File: src/rtl/alu_pkg.sv
// Shared definitions for the ALU family: opcodes, flag bit positions and CCR width.
package alu_pkg;

    localparam int CCR_W = 4;

    localparam logic [2:0] OP_ADD = 3'b000;
    localparam logic [2:0] OP_ADC = 3'b001;
    localparam logic [2:0] OP_SUB = 3'b010;
    localparam logic [2:0] OP_SBC = 3'b011;
    localparam logic [2:0] OP_AND = 3'b100;
    localparam logic [2:0] OP_OR  = 3'b101;
    localparam logic [2:0] OP_XOR = 3'b110;
    localparam logic [2:0] OP_CMP = 3'b111;

    // Flag positions inside a {C,V,N,Z} word.
    localparam int C_BIT = 3;
    localparam int V_BIT = 2;
    localparam int N_BIT = 1;
    localparam int Z_BIT = 0;

endpackage

File: src/rtl/alu_core.sv
// Combinational ALU: result plus {C,V,N,Z}. C is carry for ADD/ADC and borrow
// for SUB/SBC/CMP. CMP reports SUB flags but passes A through as its result.
module alu_core
    import alu_pkg::*;
#(
    parameter int OP_SIZE = 4
) (
    input  logic [OP_SIZE-1:0] a,
    input  logic [OP_SIZE-1:0] b,
    input  logic [2:0]         op,
    input  logic               cin,
    output logic [OP_SIZE-1:0] r,
    output logic [CCR_W-1:0]   flags
);

    localparam int MSB = OP_SIZE - 1;

    logic [OP_SIZE:0]   wide;
    logic [OP_SIZE-1:0] calc;
    logic               c_flag;
    logic               v_flag;

    // Compute everything one bit wider so the carry/borrow falls out as bit OP_SIZE.
    always_comb begin
        wide   = '0;
        c_flag = 1'b0;
        v_flag = 1'b0;
        case (op)
            OP_ADD, OP_ADC: begin
                wide = {1'b0, a} + {1'b0, b}
                     + ((op == OP_ADC) ? {{OP_SIZE{1'b0}}, cin} : '0);
                c_flag = wide[OP_SIZE];
                v_flag = (a[MSB] == b[MSB]) && (wide[MSB] != a[MSB]);
            end
            OP_SUB, OP_SBC, OP_CMP: begin
                // A negative (OP_SIZE+1)-bit difference sets the top bit: borrow.
                wide = {1'b0, a} - {1'b0, b}
                     - ((op == OP_SBC) ? {{OP_SIZE{1'b0}}, cin} : '0);
                c_flag = wide[OP_SIZE];
                v_flag = (a[MSB] != b[MSB]) && (wide[MSB] != a[MSB]);
            end
            OP_AND:  wide = {1'b0, a & b};
            OP_OR:   wide = {1'b0, a | b};
            OP_XOR:  wide = {1'b0, a ^ b};
            default: wide = '0;
        endcase
        calc = wide[OP_SIZE-1:0];
        r    = (op == OP_CMP) ? a : calc;
        flags        = '0;
        flags[C_BIT] = c_flag;
        flags[V_BIT] = v_flag;
        flags[N_BIT] = calc[MSB];
        flags[Z_BIT] = (calc == '0);
    end

endmodule

File: src/rtl/alu_ccr_pipe.sv
// Registered ALU stage with an architectural CCR feeding carry into ADC/SBC.
// One cycle latency, one result per cycle when the consumer keeps up.
module alu_ccr_pipe
    import alu_pkg::*;
#(
    parameter int               OP_SIZE = 4,
    parameter logic [CCR_W-1:0] CCR_RST = 4'b0000
) (
    input  logic               clk,
    input  logic               rst_n,
    input  logic               in_valid,
    output logic               in_ready,
    input  logic [2:0]         op,
    input  logic [OP_SIZE-1:0] a,
    input  logic [OP_SIZE-1:0] b,
    output logic               out_valid,
    input  logic               out_ready,
    output logic [OP_SIZE-1:0] out_r,
    output logic [CCR_W-1:0]   out_ccr,
    output logic [CCR_W-1:0]   ccr,
    input  logic               ccr_wr,
    input  logic [CCR_W-1:0]   ccr_wdata
);

    // Handshake: a transfer happens on a rising edge where valid && ready are both
    // high. The producer keeps valid and its payload steady until it transfers;
    // ready may depend combinationally on the consumer's ready (no loop back to valid).
    logic               accept;
    logic [OP_SIZE-1:0] core_r;
    logic [CCR_W-1:0]   core_flags;

    assign in_ready = !out_valid || out_ready;
    assign accept   = in_valid && in_ready;

    alu_core #(.OP_SIZE(OP_SIZE)) u_core (
        .a     (a),
        .b     (b),
        .op    (op),
        .cin   (ccr[C_BIT]),
        .r     (core_r),
        .flags (core_flags)
    );

    // Output register: load on accept, drop valid once the consumer takes it.
    always_ff @(posedge clk) begin
        if (!rst_n) begin
            out_valid <= 1'b0;
            out_r     <= '0;
            out_ccr   <= '0;
        end else if (accept) begin
            out_valid <= 1'b1;
            out_r     <= core_r;
            out_ccr   <= core_flags;
        end else if (out_ready) begin
            out_valid <= 1'b0;
        end
    end

    // Architectural CCR: an accepted op's flags take priority over a software load.
    always_ff @(posedge clk) begin
        if (!rst_n) begin
            ccr <= CCR_RST;
        end else if (accept) begin
            ccr <= core_flags;
        end else if (ccr_wr) begin
            ccr <= ccr_wdata;
        end
    end

endmodule

File: config.mk
export PLATFORM = asap7
export DESIGN_NAME = alu_ccr_pipe
export DESIGN_NICKNAME = d
export VERILOG_FILES = /design/src/rtl/alu_pkg.sv /design/src/rtl/alu_core.sv /design/src/rtl/alu_ccr_pipe.sv
export SDC_FILE = /design/constraint.sdc
export NUM_CORES = 1
export LEC_CHECK = 0
export BUFFER_PORTS_ARGS = -buffer_cell BUFx4_ASAP7_75t_R
export CAP_MARGIN = 20
export CORE_UTILIZATION = 40
export CORNER = BC
export DETAILED_ROUTE_END_ITERATION = 6
export PLACE_DENSITY = 0.67
export SLEW_MARGIN = 0
export SYNTH_ARGS = -nofsm -noshare
export SYNTH_HDL_FRONTEND = slang
export SYNTH_SLANG_ARGS = --single-unit
export TNS_END_PERCENT = 20
File: constraint.sdc
# times in ps, capacitances in fF
create_clock -name clk -period 289 [get_ports clk]
set_input_delay 57.8 -clock clk [delete_from_list [all_inputs] [get_ports clk]]
set_output_delay 57.8 -clock clk [all_outputs]
set_load 1 [all_outputs]
Yosys cells after proc, flatten, opt, wreduce, memory -nomap -nowiden:

Index checks and enable logic that the tools add are counted.

* bits in registers: 13
* input port bits: 20
* output and inout bits: 14
* logic and storage cells: 43

* add/sub/neg operators: 4
* equal/unequal tests: 11
* muxes and demuxes: 10
* bitwise gates (word level): 3
* reduce and logical (&&, ||, !) cells: 11

Operator list (count)
* $pmux 4 s5: 1
* $eq 3x3->1 const B: 4
* $mux 4: 3
* $eq 3x2->1 const B: 2
* $add 4x4->5: 1
* $add 5x1->5: 1
* $sub 4x4->5: 1
* $sub 5x1->5: 1
* $and 4x4->4: 1
* $logic_not 4->1: 1
* $mux 1: 4
* $or 4x4->4: 1
* $pmux 1 s2: 2
* $reduce_bool 2->1: 2
* $xor 4x4->4: 1
* $eq 3x1->1 const B: 1
* $logic_and 1x1->1: 3
* $logic_not 3->1: 1
* $ne 1x1->1: 3
* $reduce_or 3->1: 1
* $reduce_or 2->1: 1
* $eq 1x1->1: 1
* $logic_not 1->1: 1
* $logic_or 1x1->1: 1

Logic depth before layout (Yosys ltp):

Gate-level depths: netlist of the first run.

* depth after elaboration: 7
* mapped depth: 12
* mapped depth without buffers: 11

Hierarchy:

Synthesis of the first run repeated with hierarchy kept, for this count alone.

* cells, all modules: 153
* area total of the unflattened synthesis: 17.686 µm²

Modules (own cells, without submodules)
* alu_core: times used 1, cells an instance 91, area each 9.579 µm², sequential area each 0.000 µm²
* alu_ccr_pipe: times used 1, cells an instance 62, area each 8.106 µm², sequential area each 3.791 µm²

Worst setup path before layout of the first run:

OpenSTA, ideal clock, no wires.

* path type: input to register
* from: input op[1]
* to: register ccr[1]
* library setup time: 15.2 ps
* arrival time: 285.1 ps
* required time: 273.8 ps
* path slack: -11.3 ps
* stages: 11
* buffers on the path: 1
* cells stage by stage: BUFx2 NOR2x1 AND3x1 FAx1 INVx1 FAx1 FAx1 XOR2x2 AO32x2 NAND2x2 OA211x2

* word-level cells in the longest chain between the ends: 5
* elaborated cells between the ends (all ways): 16
* classes of those cells: add/sub: 2; eq/ne: 7; mux: 4; reduce/logical: 3

Ends and longest elaborated chain
* start, declared: RTL line alu_ccr_pipe.sv:13 `input logic [2:0] op,`
* $eq 3x2->1 or $eq 3x1->1 (tied branches): RTL line alu_core.sv:28, alu_core.sv:38, alu_core.sv:31
* $mux 1, on equally long branches: RTL line alu_core.sv:38, alu_core.sv:31
* $sub 5x1->5 or $add 5x1->5 (tied branches): RTL line alu_core.sv:38, alu_core.sv:31
* $pmux 4 s5 *: RTL line alu_core.sv:28 `case (op)`
* $mux 4 *: RTL line alu_ccr_pipe.sv:63 `end else if (accept) begin`
* end signal, assigned: RTL line alu_ccr_pipe.sv:64 `ccr <= core_flags;`
* end signal, assigned: RTL line alu_ccr_pipe.sv:66 `ccr <= ccr_wdata;`
* end, declared: RTL line alu_ccr_pipe.sv:20 `output logic [CCR_W-1:0] ccr,`

Every way passes the cells marked *; elsewhere a longest branch is shown, timed or not.
A chain may end at the register's enable or synchronous reset.

Final worst setup path of the first run:

* from: input op[1]
* to: register ccr[2]

* word-level cells in the longest chain between the ends: 7
* elaborated cells between the ends (all ways): 17
* classes of those cells: add/sub: 2; eq/ne: 6; mux: 4; reduce/logical: 5

Ends and longest elaborated chain (RTL line)
* $eq 3x2->1 or $eq 3x1->1 (tied branches): alu_core.sv:28, alu_core.sv:38, alu_core.sv:31
* $mux 1, on equally long branches: alu_core.sv:38, alu_core.sv:31
* $sub 5x1->5 or $add 5x1->5 (tied branches): alu_core.sv:38, alu_core.sv:31
* $ne 1x1->1, on equally long branches: alu_core.sv:40, alu_core.sv:33
* $logic_and 1x1->1, on equally long branches: alu_core.sv:40, alu_core.sv:33
* $pmux 1 s2 *: alu_core.sv:28
* $mux 4 *: alu_ccr_pipe.sv:63

Marked as above.

==> reports/results.ini, run 1 <==
[cells_and_area]
final_area_um2 = 21.9
final_util_pct = 54.9
final_nets = 211
drive_gt1_share_pct = 47.0
antenna_cells = 0
syn2layout_area_growth_pct = 31.5
fillers = 258

[routing]
viasPerCell = 5.94
wirelength_um = 337
ant_nets = 0
avgRoutedWirePerCell_um = 1.46
drt-pass1-iter-count = 3
drt_iter0_drc = 54
vias = 1371
route.detailed.drc = 0

[synthesis]
synthesis.nets = 170
synth.avg_cell_area_um2 = 0.115
syn_area_um2 = 16.7
ys_seq_area_share_pct = 22.7
synth_area_leaders = DFFHQNx1 23%, INVx1 7.6%, AO21x1 7.3%, OA21x2 7.3%, FAx1 6.1%
synth-seq-cells = 13
synthCells = 145
ys_warn_count = 1
synth_cell_types = 32
synth_commonest_cells = 29 x INVx1, 14 x AO21x1, 13 x DFFHQNx1
synth.largest_area_cell = DFFHQNx1
synth_most_common_cell = INVx1
synthFlopType = DFFHQNx1
netlist.area_leader.share_pct = 22.7
synthArstFlopShare_pct = 0

[power]
p_seq_share_pct = 35.3
vdd_ir_drop_max_uv = 2630
netSwitchingPower_uw = 69.3
clock_power_share_pct = 18.5
comb_power_share_pct = 46.2
p_int_uw = 149
p_sw_share_pct = 31.8
p_leak_nw = 13.6
power.density_nw_per_um2 = 9950

[critical_path]
critical_path.startpoint_type = primary input
required_ps = 312
critPathTopFamily = adder cells
worstPathArrival_ps = 276
path_class = primary input to flop
timing.critical_path.buf_inv = 3
cpMostUsedCell = FAx1
crit_path_max_incr_delay_ps = 26
crit_chain = BUFx4, NOR2x2, AND3x1, FAx1, INVx1, FAx1, FAx1, BUFx3, OR3x1, OAI21x1, AO21x1, OA21x2, OA21x2
crit_fanout = 3
cp_slowest_cell = FAx1
worst_setup_path_end_kind = flop

[run]
max_cap_violations = 0

[sta]
post-route-period-util_pct = 87.3
setup_viol = 0
slew_headroom_pct = 85.8
final_max_slew_viol_count = 0
final.min_clock_period_ps = 252
hold_viol_final = 0
fin_ws_ps = 36.8
tightest_slew_ps = 45.4
rsz0062_at_grt = false
fmax_ghz = 3.97
clock_skew_ps = 1.95

[floorplanning]
start_util_pct = 41.8
die_h_um = 8.45
ioPinCount = 34
rows = 23
die_w_um = 8.45
dieArea_um2 = 71.5
core_um2 = 39.9

[clocking]
htree_levels = 1
cts.sinks = 13
clock_latency_ps = 30
clk_pin_slew_ps = 18
cts-root-buf = BUFx2
tritoncts = built
clock_path_buffers = 2
postCtsSetupBuffers = 0
hold_buffers = 0
cts_made_buffers = 3
post_cts_resized = 0

[global_routing]
grt_pass1_wl_um = 572
grt_pass1_vias = 1340
grt_max_degree = 14
grt_overflow = 0
grt_usage_pct = 6.34

[placement]
dp_hpwl_um = 289
placement.io_buffers = 33
placed_area_um2 = 21.6
place.gp.congestion = 0.491
pre_cts_slack_ps = -3.40

[status]
status = finished clean

[worst_hold_path]
hold_path_class = flop to flop

registers in the layout, summed over array words and instances, names as in the netlist:
| register | flops |
|---|---|
| out_r | 4 |
| out_valid | 1 |
| out_ccr | 4 |
| ccr | 4 |
layer usage:
layer | global-route usage, % | routed length (um) | vias up | part of all wire (%)
M5 | 2.71 | 16 | 0 | 4.7
M3 | 12.1 | 155 | 82 | 46
M2 | 14.5 | 129 | 716 | 38
M6 | 0 | 0 | 0 | 0
M4 | 1.62 | 35 | 18 | 10
M1 | - | - | 555 | -
M7 | 0 | 0 | - | 0
cell type report:
cell class / instances / area (um2) / share of cell area [%]
clock buffer: 4 / 0.292 / 1.33
tap: 46 / 1.34 / 6.12
sequential: 13 / 3.79 / 17.3
inverter: 31 / 1.41 / 6.45
timing repair buffer: 42 / 4.21 / 19.2
multi-input combinational: 95 / 10.9 / 49.6
worst paths after layout:
check | endpoint | start | slack, ps | depth (start not counted)
max | ccr[2] | op[1] | 37 | 13
min | out_ccr[0] | out_ccr[0] | 44 | 2
max reg2reg | ccr[2] | ccr[3] | 37 | 12
min reg2reg | out_ccr[0] | out_ccr[0] | 44 | 2
power groups by stage:
stage,Clock (mW),Combinational [mW],Sequential [mW]
detailed placement,0,0.101,0.0793
floorplan,0,0.0703,0.0791
global route,0.0431,0.105,0.0771
finish,0.0403,0.101,0.0770
global placement,0,0.100,0.0792
CTS,0.0407,0.101,0.0770
cell families after synthesis:
family | synth area share, %
DFF | 22.7
xor gates and xnor gates | 3.85
AOI/OAI and AO/OA | 31.7
adders and majority gates | 10.1
and+or+nand+nor | 19.2
buffers and inverters | 12.4
worst min-delay path: stages (launching register included):
cell and delay [ps]:
DFFHQNx1 38, OR3x1 13, OAI21x1 5
through the flow:
| step | total power [mW] | setup TNS (ps) | cells | hold WS [ps] |
|---|---|---|---|---|
| floorplan | 0.149 | 0 | 145 | 41.8 |
| global placement | 0.179 | -10.9 | 227 | 43.4 |
| detailed placement | 0.180 | -11.9 | 227 | 43.4 |
| CTS | 0.219 | 0 | 231 | 43.6 |
| global route | 0.225 | 0 | 231 | 45.6 |
| finish | 0.218 | 0 | 231 | 43.9 |
placed cells by master (no fill, tap or decap), drive strengths merged, types with 2 or more instances in the layout:
cell and count:
OR3 5, OAI21 7, NOR2 4, OR2 2, XOR2 2, MAJ 5
AOI21 2, BUF 46, AO21 14, AND2 9, XNOR2 2, DFFHQN 13
AND3 6, AO221 3, NAND3 2, AO32 2, NAND2 4, OA211 3
INV 31, OA21 12, FA 5
Note: power is estimated with default switching activity, not from simulation.
==> run 2, diff against run 1 <==
Settings changed: ABC_AREA from default to 1, PLACE_DENSITY 0.67 to 0.65.
==> reports/results.ini, run 2 <==
[status]
status = finished clean

[placement]
dpl.cell_count = 262  ; +15%
placement.io_buffers = 33  ; unchanged
dp_hpwl_um = 302  ; +4.6%
place.gp.congestion = 0.499  ; +1.7%

[cells_and_area]
final_nets = 242  ; +15%
ff_latch_area_um2 = 3.79  ; unchanged
antenna_cells = 0  ; unchanged
syn2layout_area_growth_pct = 24.4
final_cell_mix = 33 x BUFx4, 29 x INVx1, 28 x NOR2x1, 20 x NAND2x1
final_common_cell = BUFx4
fillers = 303  ; +17%
final_util_pct = 52.6  ; -2.4 points
reg.largest.list = ccr x4, out_ccr x4, out_r x4
drive_gt1_share_pct = 34.3  ; -13 points
multi_input_area_um2 = 13.5  ; +24%
final_cells = 266  ; +15%

[clocking]
clock_latency_ps = 31  ; about the same
post_cts_resized = 0  ; unchanged
cts.sinks = 13  ; unchanged
htree_levels = 1  ; unchanged
tritoncts = built
cts_made_buffers = 3  ; unchanged
hold_buffers = 0  ; unchanged
cts-root-buf = BUFx2
clock_path_buffers = 2  ; unchanged
clk_pin_slew_ps = 16  ; about the same
postCtsSetupBuffers = 0  ; unchanged

[floorplanning]
die_w_um = 9.07  ; +7.3%
start_util_pct = 42.2  ; +0.48 points
die_h_um = 9.07  ; +7.3%
ioPinCount = 34  ; unchanged
core_um2 = 47.4  ; +19%
dieArea_um2 = 82.3  ; +15%
rows = 25  ; +8.7%

[critical_path]
path_class = primary input to flop
required_ps = 307  ; -5 ps
worst_setup_path_end_kind = flop
worstPathArrival_ps = 266  ; -10 ps
crit_fanout = 4  ; +1
critical_path.startpoint_type = primary input

[synthesis]
synth_cell_types = 32  ; unchanged
synthArstFlopShare_pct = 0  ; unchanged
synth.avg_cell_area_um2 = 0.112  ; -2.7%
ys_seq_area_share_pct = 18.9  ; -3.8 points
synth-seq-cells = 13  ; unchanged
synth_area_leaders = DFFHQNx1 19%, NOR2x1 12%, NAND2x1 8.7%, AOI21x1 7.6%, INVx1 6.3%
netlist.area_leader.share_pct = 18.9  ; -3.8 points
ys_warn_count = 1  ; unchanged
synth_commonest_cells = 29 x INVx1, 28 x NOR2x1, 20 x NAND2x1
synthesis.nets = 204  ; +20%
synthFlopType = DFFHQNx1
syn_area_um2 = 20.0  ; +20%
synthCells = 179  ; +23%
synth_most_common_cell = INVx1
synth.largest_area_cell = DFFHQNx1

[global_routing]
grt_usage_pct = 5.58  ; -0.76 points
grt_pass1_vias = 1351  ; +0.82%
grt_overflow = 0  ; unchanged
grt_pass1_wl_um = 581  ; +1.6%
grt_max_degree = 13  ; -1

[sta]
final_max_slew_viol_count = 0  ; unchanged
clock_skew_ps = 2.21  ; +0.256 ps
final.min_clock_period_ps = 248  ; -4.16 ps
rsz0062_at_grt = false
slew_headroom_pct = 81.4  ; -4.4 points
setup_tns_ps = 0  ; unchanged
post-route-period-util_pct = 85.8  ; -1.4 points
setup_viol = 0  ; unchanged
holdWs_ps = 42.7  ; -1.23 ps
hold_viol_final = 0  ; unchanged
fmax_ghz = 4.03  ; +1.7%
tightest_slew_ps = 59.5  ; +14.1 ps

[power]
p_leak_nw = 14.9  ; +10%
power.density_nw_per_um2 = 9030  ; -9.3%
vdd_ir_drop_max_uv = 1430  ; -46%

[routing]
wirelength_um = 338  ; +0.30%
m3_length_um = 143  ; -7.7%
viasPerCell = 5.33  ; -10%
m2Wirelength_um = 156  ; +21%
route.detailed.drc = 0  ; unchanged
ant_nets = 0  ; unchanged
vias = 1418  ; +3.4%
wl_m4_um = 20  ; -43%
drt-pass1-iter-count = 2  ; -1
avgRoutedWirePerCell_um = 1.27  ; -13%
drt_iter0_drc = 9  ; -83%

[run]
max_cap_violations = 0  ; unchanged

[worst_hold_path]
hold_path_class = flop to flop

-- run 2: cells by family after synthesis --
family,count (synthesis),share of synthesized area [%]
buffers and inverters,44,13.6
XOR/XNOR,6,5.03
adder cells (fa/ha/maj),5,5.10
AO/OA/AOI/OAI,43,24.3
flip-flops,13,18.9
AND/OR/NAND/NOR,68,33.0
-- run 2: path summary, 6_finish.rpt --
check	start	endpoint	slack [ps]	cells past startpoint
worst max-delay path	op[1]	out_ccr[0]	41	13
worst min-delay path	out_r[0]	out_r[0]	43	1
worst max register to register	ccr[3]	out_ccr[1]	42	12
worst min register to register	out_r[0]	out_r[0]	43	1
-- run 2: per-stage QoR --
stage | setup slack [ps] | cell area [um2] | power (mW)
CTS | 38.8 | 24.9 | 0.227
global placement | 5.82 | 24.6 | 0.188
detailed placement | 5.56 | 24.6 | 0.188
global route | 28.9 | 24.9 | 0.234
floorplan | 18.8 | 20.0 | 0.158
finish | 41.0 | 24.9 | 0.225
-- run 2: worst max-delay path, stage by stage --
cell     delay (ps)
BUFx4            17
BUFx3            18
AND4x1           27
FAx1             14
INVx1            12
FAx1             19
INVx1            17
OAI21x1          16
NAND3x1          15
AOI21x1           9
OAI21x1          17
NAND3x1          14
AOI21x1          11
-- run 2: routing by layer --
metal | vias up | share of wire (%) | GRT usage [%]
M5 | 0 | 5.3 | 2.71
M4 | 19 | 5.9 | 1.03
M2 | 731 | 46 | 13.7
M3 | 55 | 42 | 9.86
M1 | 613 | - | -
M7 | - | 0 | 0
M6 | 0 | 0 | 0
-- run 2: area by class of cell --
class / count / area share, %
Timing Repair Buffer: 40 / 16.0
Tap cell: 50 / 5.85
Multi-Input combinational cell: 122 / 54.2
Inverter: 37 / 7.55
Clock buffer: 4 / 1.17
Sequential cell: 13 / 15.2
-- run 2: power breakdown --
group          switching, mW  internal (mW)  total, mW
registers            0.00254         0.0747     0.0773
clock network         0.0217         0.0184     0.0401
logic                 0.0576         0.0498      0.107
==> run 3, diff against run 2 <==
Clock period 289 ps to 210 ps, I/O delays scaled along.
==> reports/results.ini, run 3 (synthesis results as in run 2) <==
[critical_path]
critical_path.startpoint_type = flop
crit_fanout = 3  ; -1
path_class = flop to flop
crit_chain = INVx2, BUFx3, AND4x1, FAx1, INVx1, FAx1, INVx1, OAI21x1, NAND3x1, AOI21x1, OAI21x1, NAND3x1, AOI21x1
critPathTopFamily = simple AND/OR/NAND/NOR gates
timing.critical_path.buf_inv = 4  ; unchanged
cp_slowest_cell = DFFHQNx1
worstPathArrival_ps = 265  ; about the same
crit_path_max_incr_delay_ps = 42  ; +15 ps
worst_setup_path_end_kind = flop
required_ps = 230  ; -77 ps

[sta]
setup_tns_ps = -321  ; -321 ps
rsz0062_at_grt = true
clock_skew_ps = 2.08  ; -0.128 ps
tightest_slew_ps = 60.7  ; +1.24 ps
holdWs_ps = 28.6  ; -14.1 ps
fin_ws_ps = -35.4  ; -76.3 ps
post-route-period-util_pct = 117
final_max_slew_viol_count = 0  ; unchanged
final.min_clock_period_ps = 245
setup_viol = 11  ; +11
hold_viol_final = 0  ; unchanged
slew_headroom_pct = 81.0  ; -0.39 points
fmax_ghz = 4.08

[placement]
placed_area_um2 = 26.0  ; +5.6%
dpl.cell_count = 277  ; +5.7%
dp_hpwl_um = 314  ; +3.9%
placement.io_buffers = 33  ; unchanged
pre_cts_slack_ps = -56.4  ; -61.9 ps
place.gp.congestion = 0.490  ; -1.9%

[cells_and_area]
reg.largest.list = ccr x4, out_ccr x4, out_r x4
final_cell_mix = 33 x BUFx4, 28 x INVx1, 28 x NOR2x1, 25 x BUFx3, 20 x NAND2x1
final_common_cell = BUFx4
final_area_um2 = 26.6  ; +7.0%
fillers = 285  ; -5.9%
final_nets = 261  ; +7.9%
final_cells = 285  ; +7.1%
drive_gt1_share_pct = 40.0  ; +5.7 points
multi_input_area_um2 = 13.5  ; unchanged
ff_latch_area_um2 = 3.79  ; unchanged
syn2layout_area_growth_pct = 33.1
antenna_cells = 0  ; unchanged

[clocking]
htree_levels = 1  ; unchanged
cts-root-buf = BUFx2
clock_latency_ps = 30  ; about the same
clock_path_buffers = 2  ; unchanged
tritoncts = built
cts_made_buffers = 3  ; unchanged
cts.sinks = 13  ; unchanged
clk_pin_slew_ps = 18  ; +2 ps
hold_buffers = 0  ; unchanged

[global_routing]
grt_overflow = 0  ; unchanged
grt_pass1_wl_um = 612  ; +5.3%
grt_usage_pct = 5.96  ; +0.37 points
grt_max_degree = 12  ; -1
grt_pass1_vias = 1461  ; +8.1%

[status]
status = complete, but fails checks
violations = setup timing

[power]
power.density_nw_per_um2 = 12200  ; +36%
p_leak_nw = 16.3  ; +9.0%
vdd_ir_drop_max_uv = 2100  ; +47%

[floorplanning]
rows = 25  ; unchanged
dieArea_um2 = 82.3  ; unchanged
start_util_pct = 42.2  ; unchanged
die_w_um = 9.07  ; unchanged
core_um2 = 47.4  ; unchanged
ioPinCount = 34  ; unchanged
die_h_um = 9.07  ; unchanged

[routing]
route.detailed.drc = 0  ; unchanged
ant_nets = 0  ; unchanged
vias = 1492  ; +5.2%
drt-pass1-iter-count = 2  ; unchanged
wirelength_um = 358  ; +5.9%
avgRoutedWirePerCell_um = 1.26  ; -1.1%
viasPerCell = 5.24  ; -1.8%
drt_iter0_drc = 9  ; unchanged

[worst_hold_path]
hold_path_class = primary input to flop

[run]
max_cap_violations = 0  ; unchanged

## run 3: changes by cell type in the layout (fill, tap and decap cells not counted)
cell    delta
BUFx3     +18
BUFx6f     +1
INVx1      -1
INVx2      +1
## run 3: stage by stage
stage	total power, mW	util, %
6_report	0.326	56.2
5_1_grt	0.339	56.2
4_1_cts	0.328	56.2
3_5_place_dp	0.271	54.8
3_3_place_gp	0.270	54.8
2_1_floorplan	0.219	-
## run 3: routing by layer
metal	wire, um	global-route usage [%]	vias to the layer above
M1	-	-	651
M2	147	14.2	750
M3	161	10.9	69
M4	31	1.40	22
M5	18	2.65	0
M6	0	0	0
M7	0	0	-
## run 3: what timing repair did
item,in CTS,in global routing
gates cloned,0,0
gates resized for setup,1,0
setup buffers,4,0
endpoints found under the hold margin,0,0
setup endpoints to repair,11,11
pin swaps,8,3
## run 3: worst paths after layout
kind	start	endpoint	slack, ps	cells after the start
max reg2reg	ccr[3]	out_ccr[0]	-35	13
min	rst_n	out_valid	29	2
min reg2reg	out_r[0]	out_r[0]	43	1
max	ccr[3]	out_ccr[0]	-35	13
## run 3: layout make-up
cell class | count | share of cell area, %
Clock buffer | 4 | 1.09
Sequential cell | 13 | 14.2
Timing Repair Buffer | 59 | 21.4
Tap cell | 50 | 5.47
Inverter | 37 | 7.12
Multi-Input combinational cell | 122 | 50.7
## run 3: where the power goes
| group | switching, mW | leakage [nW] | internal, mW |
|---|---|---|---|
| combinational | 0.0829 | 14.0 | 0.0812 |
| sequential | 0.00359 | 2.10 | 0.103 |
| clock | 0.0301 | 0.174 | 0.0253 |
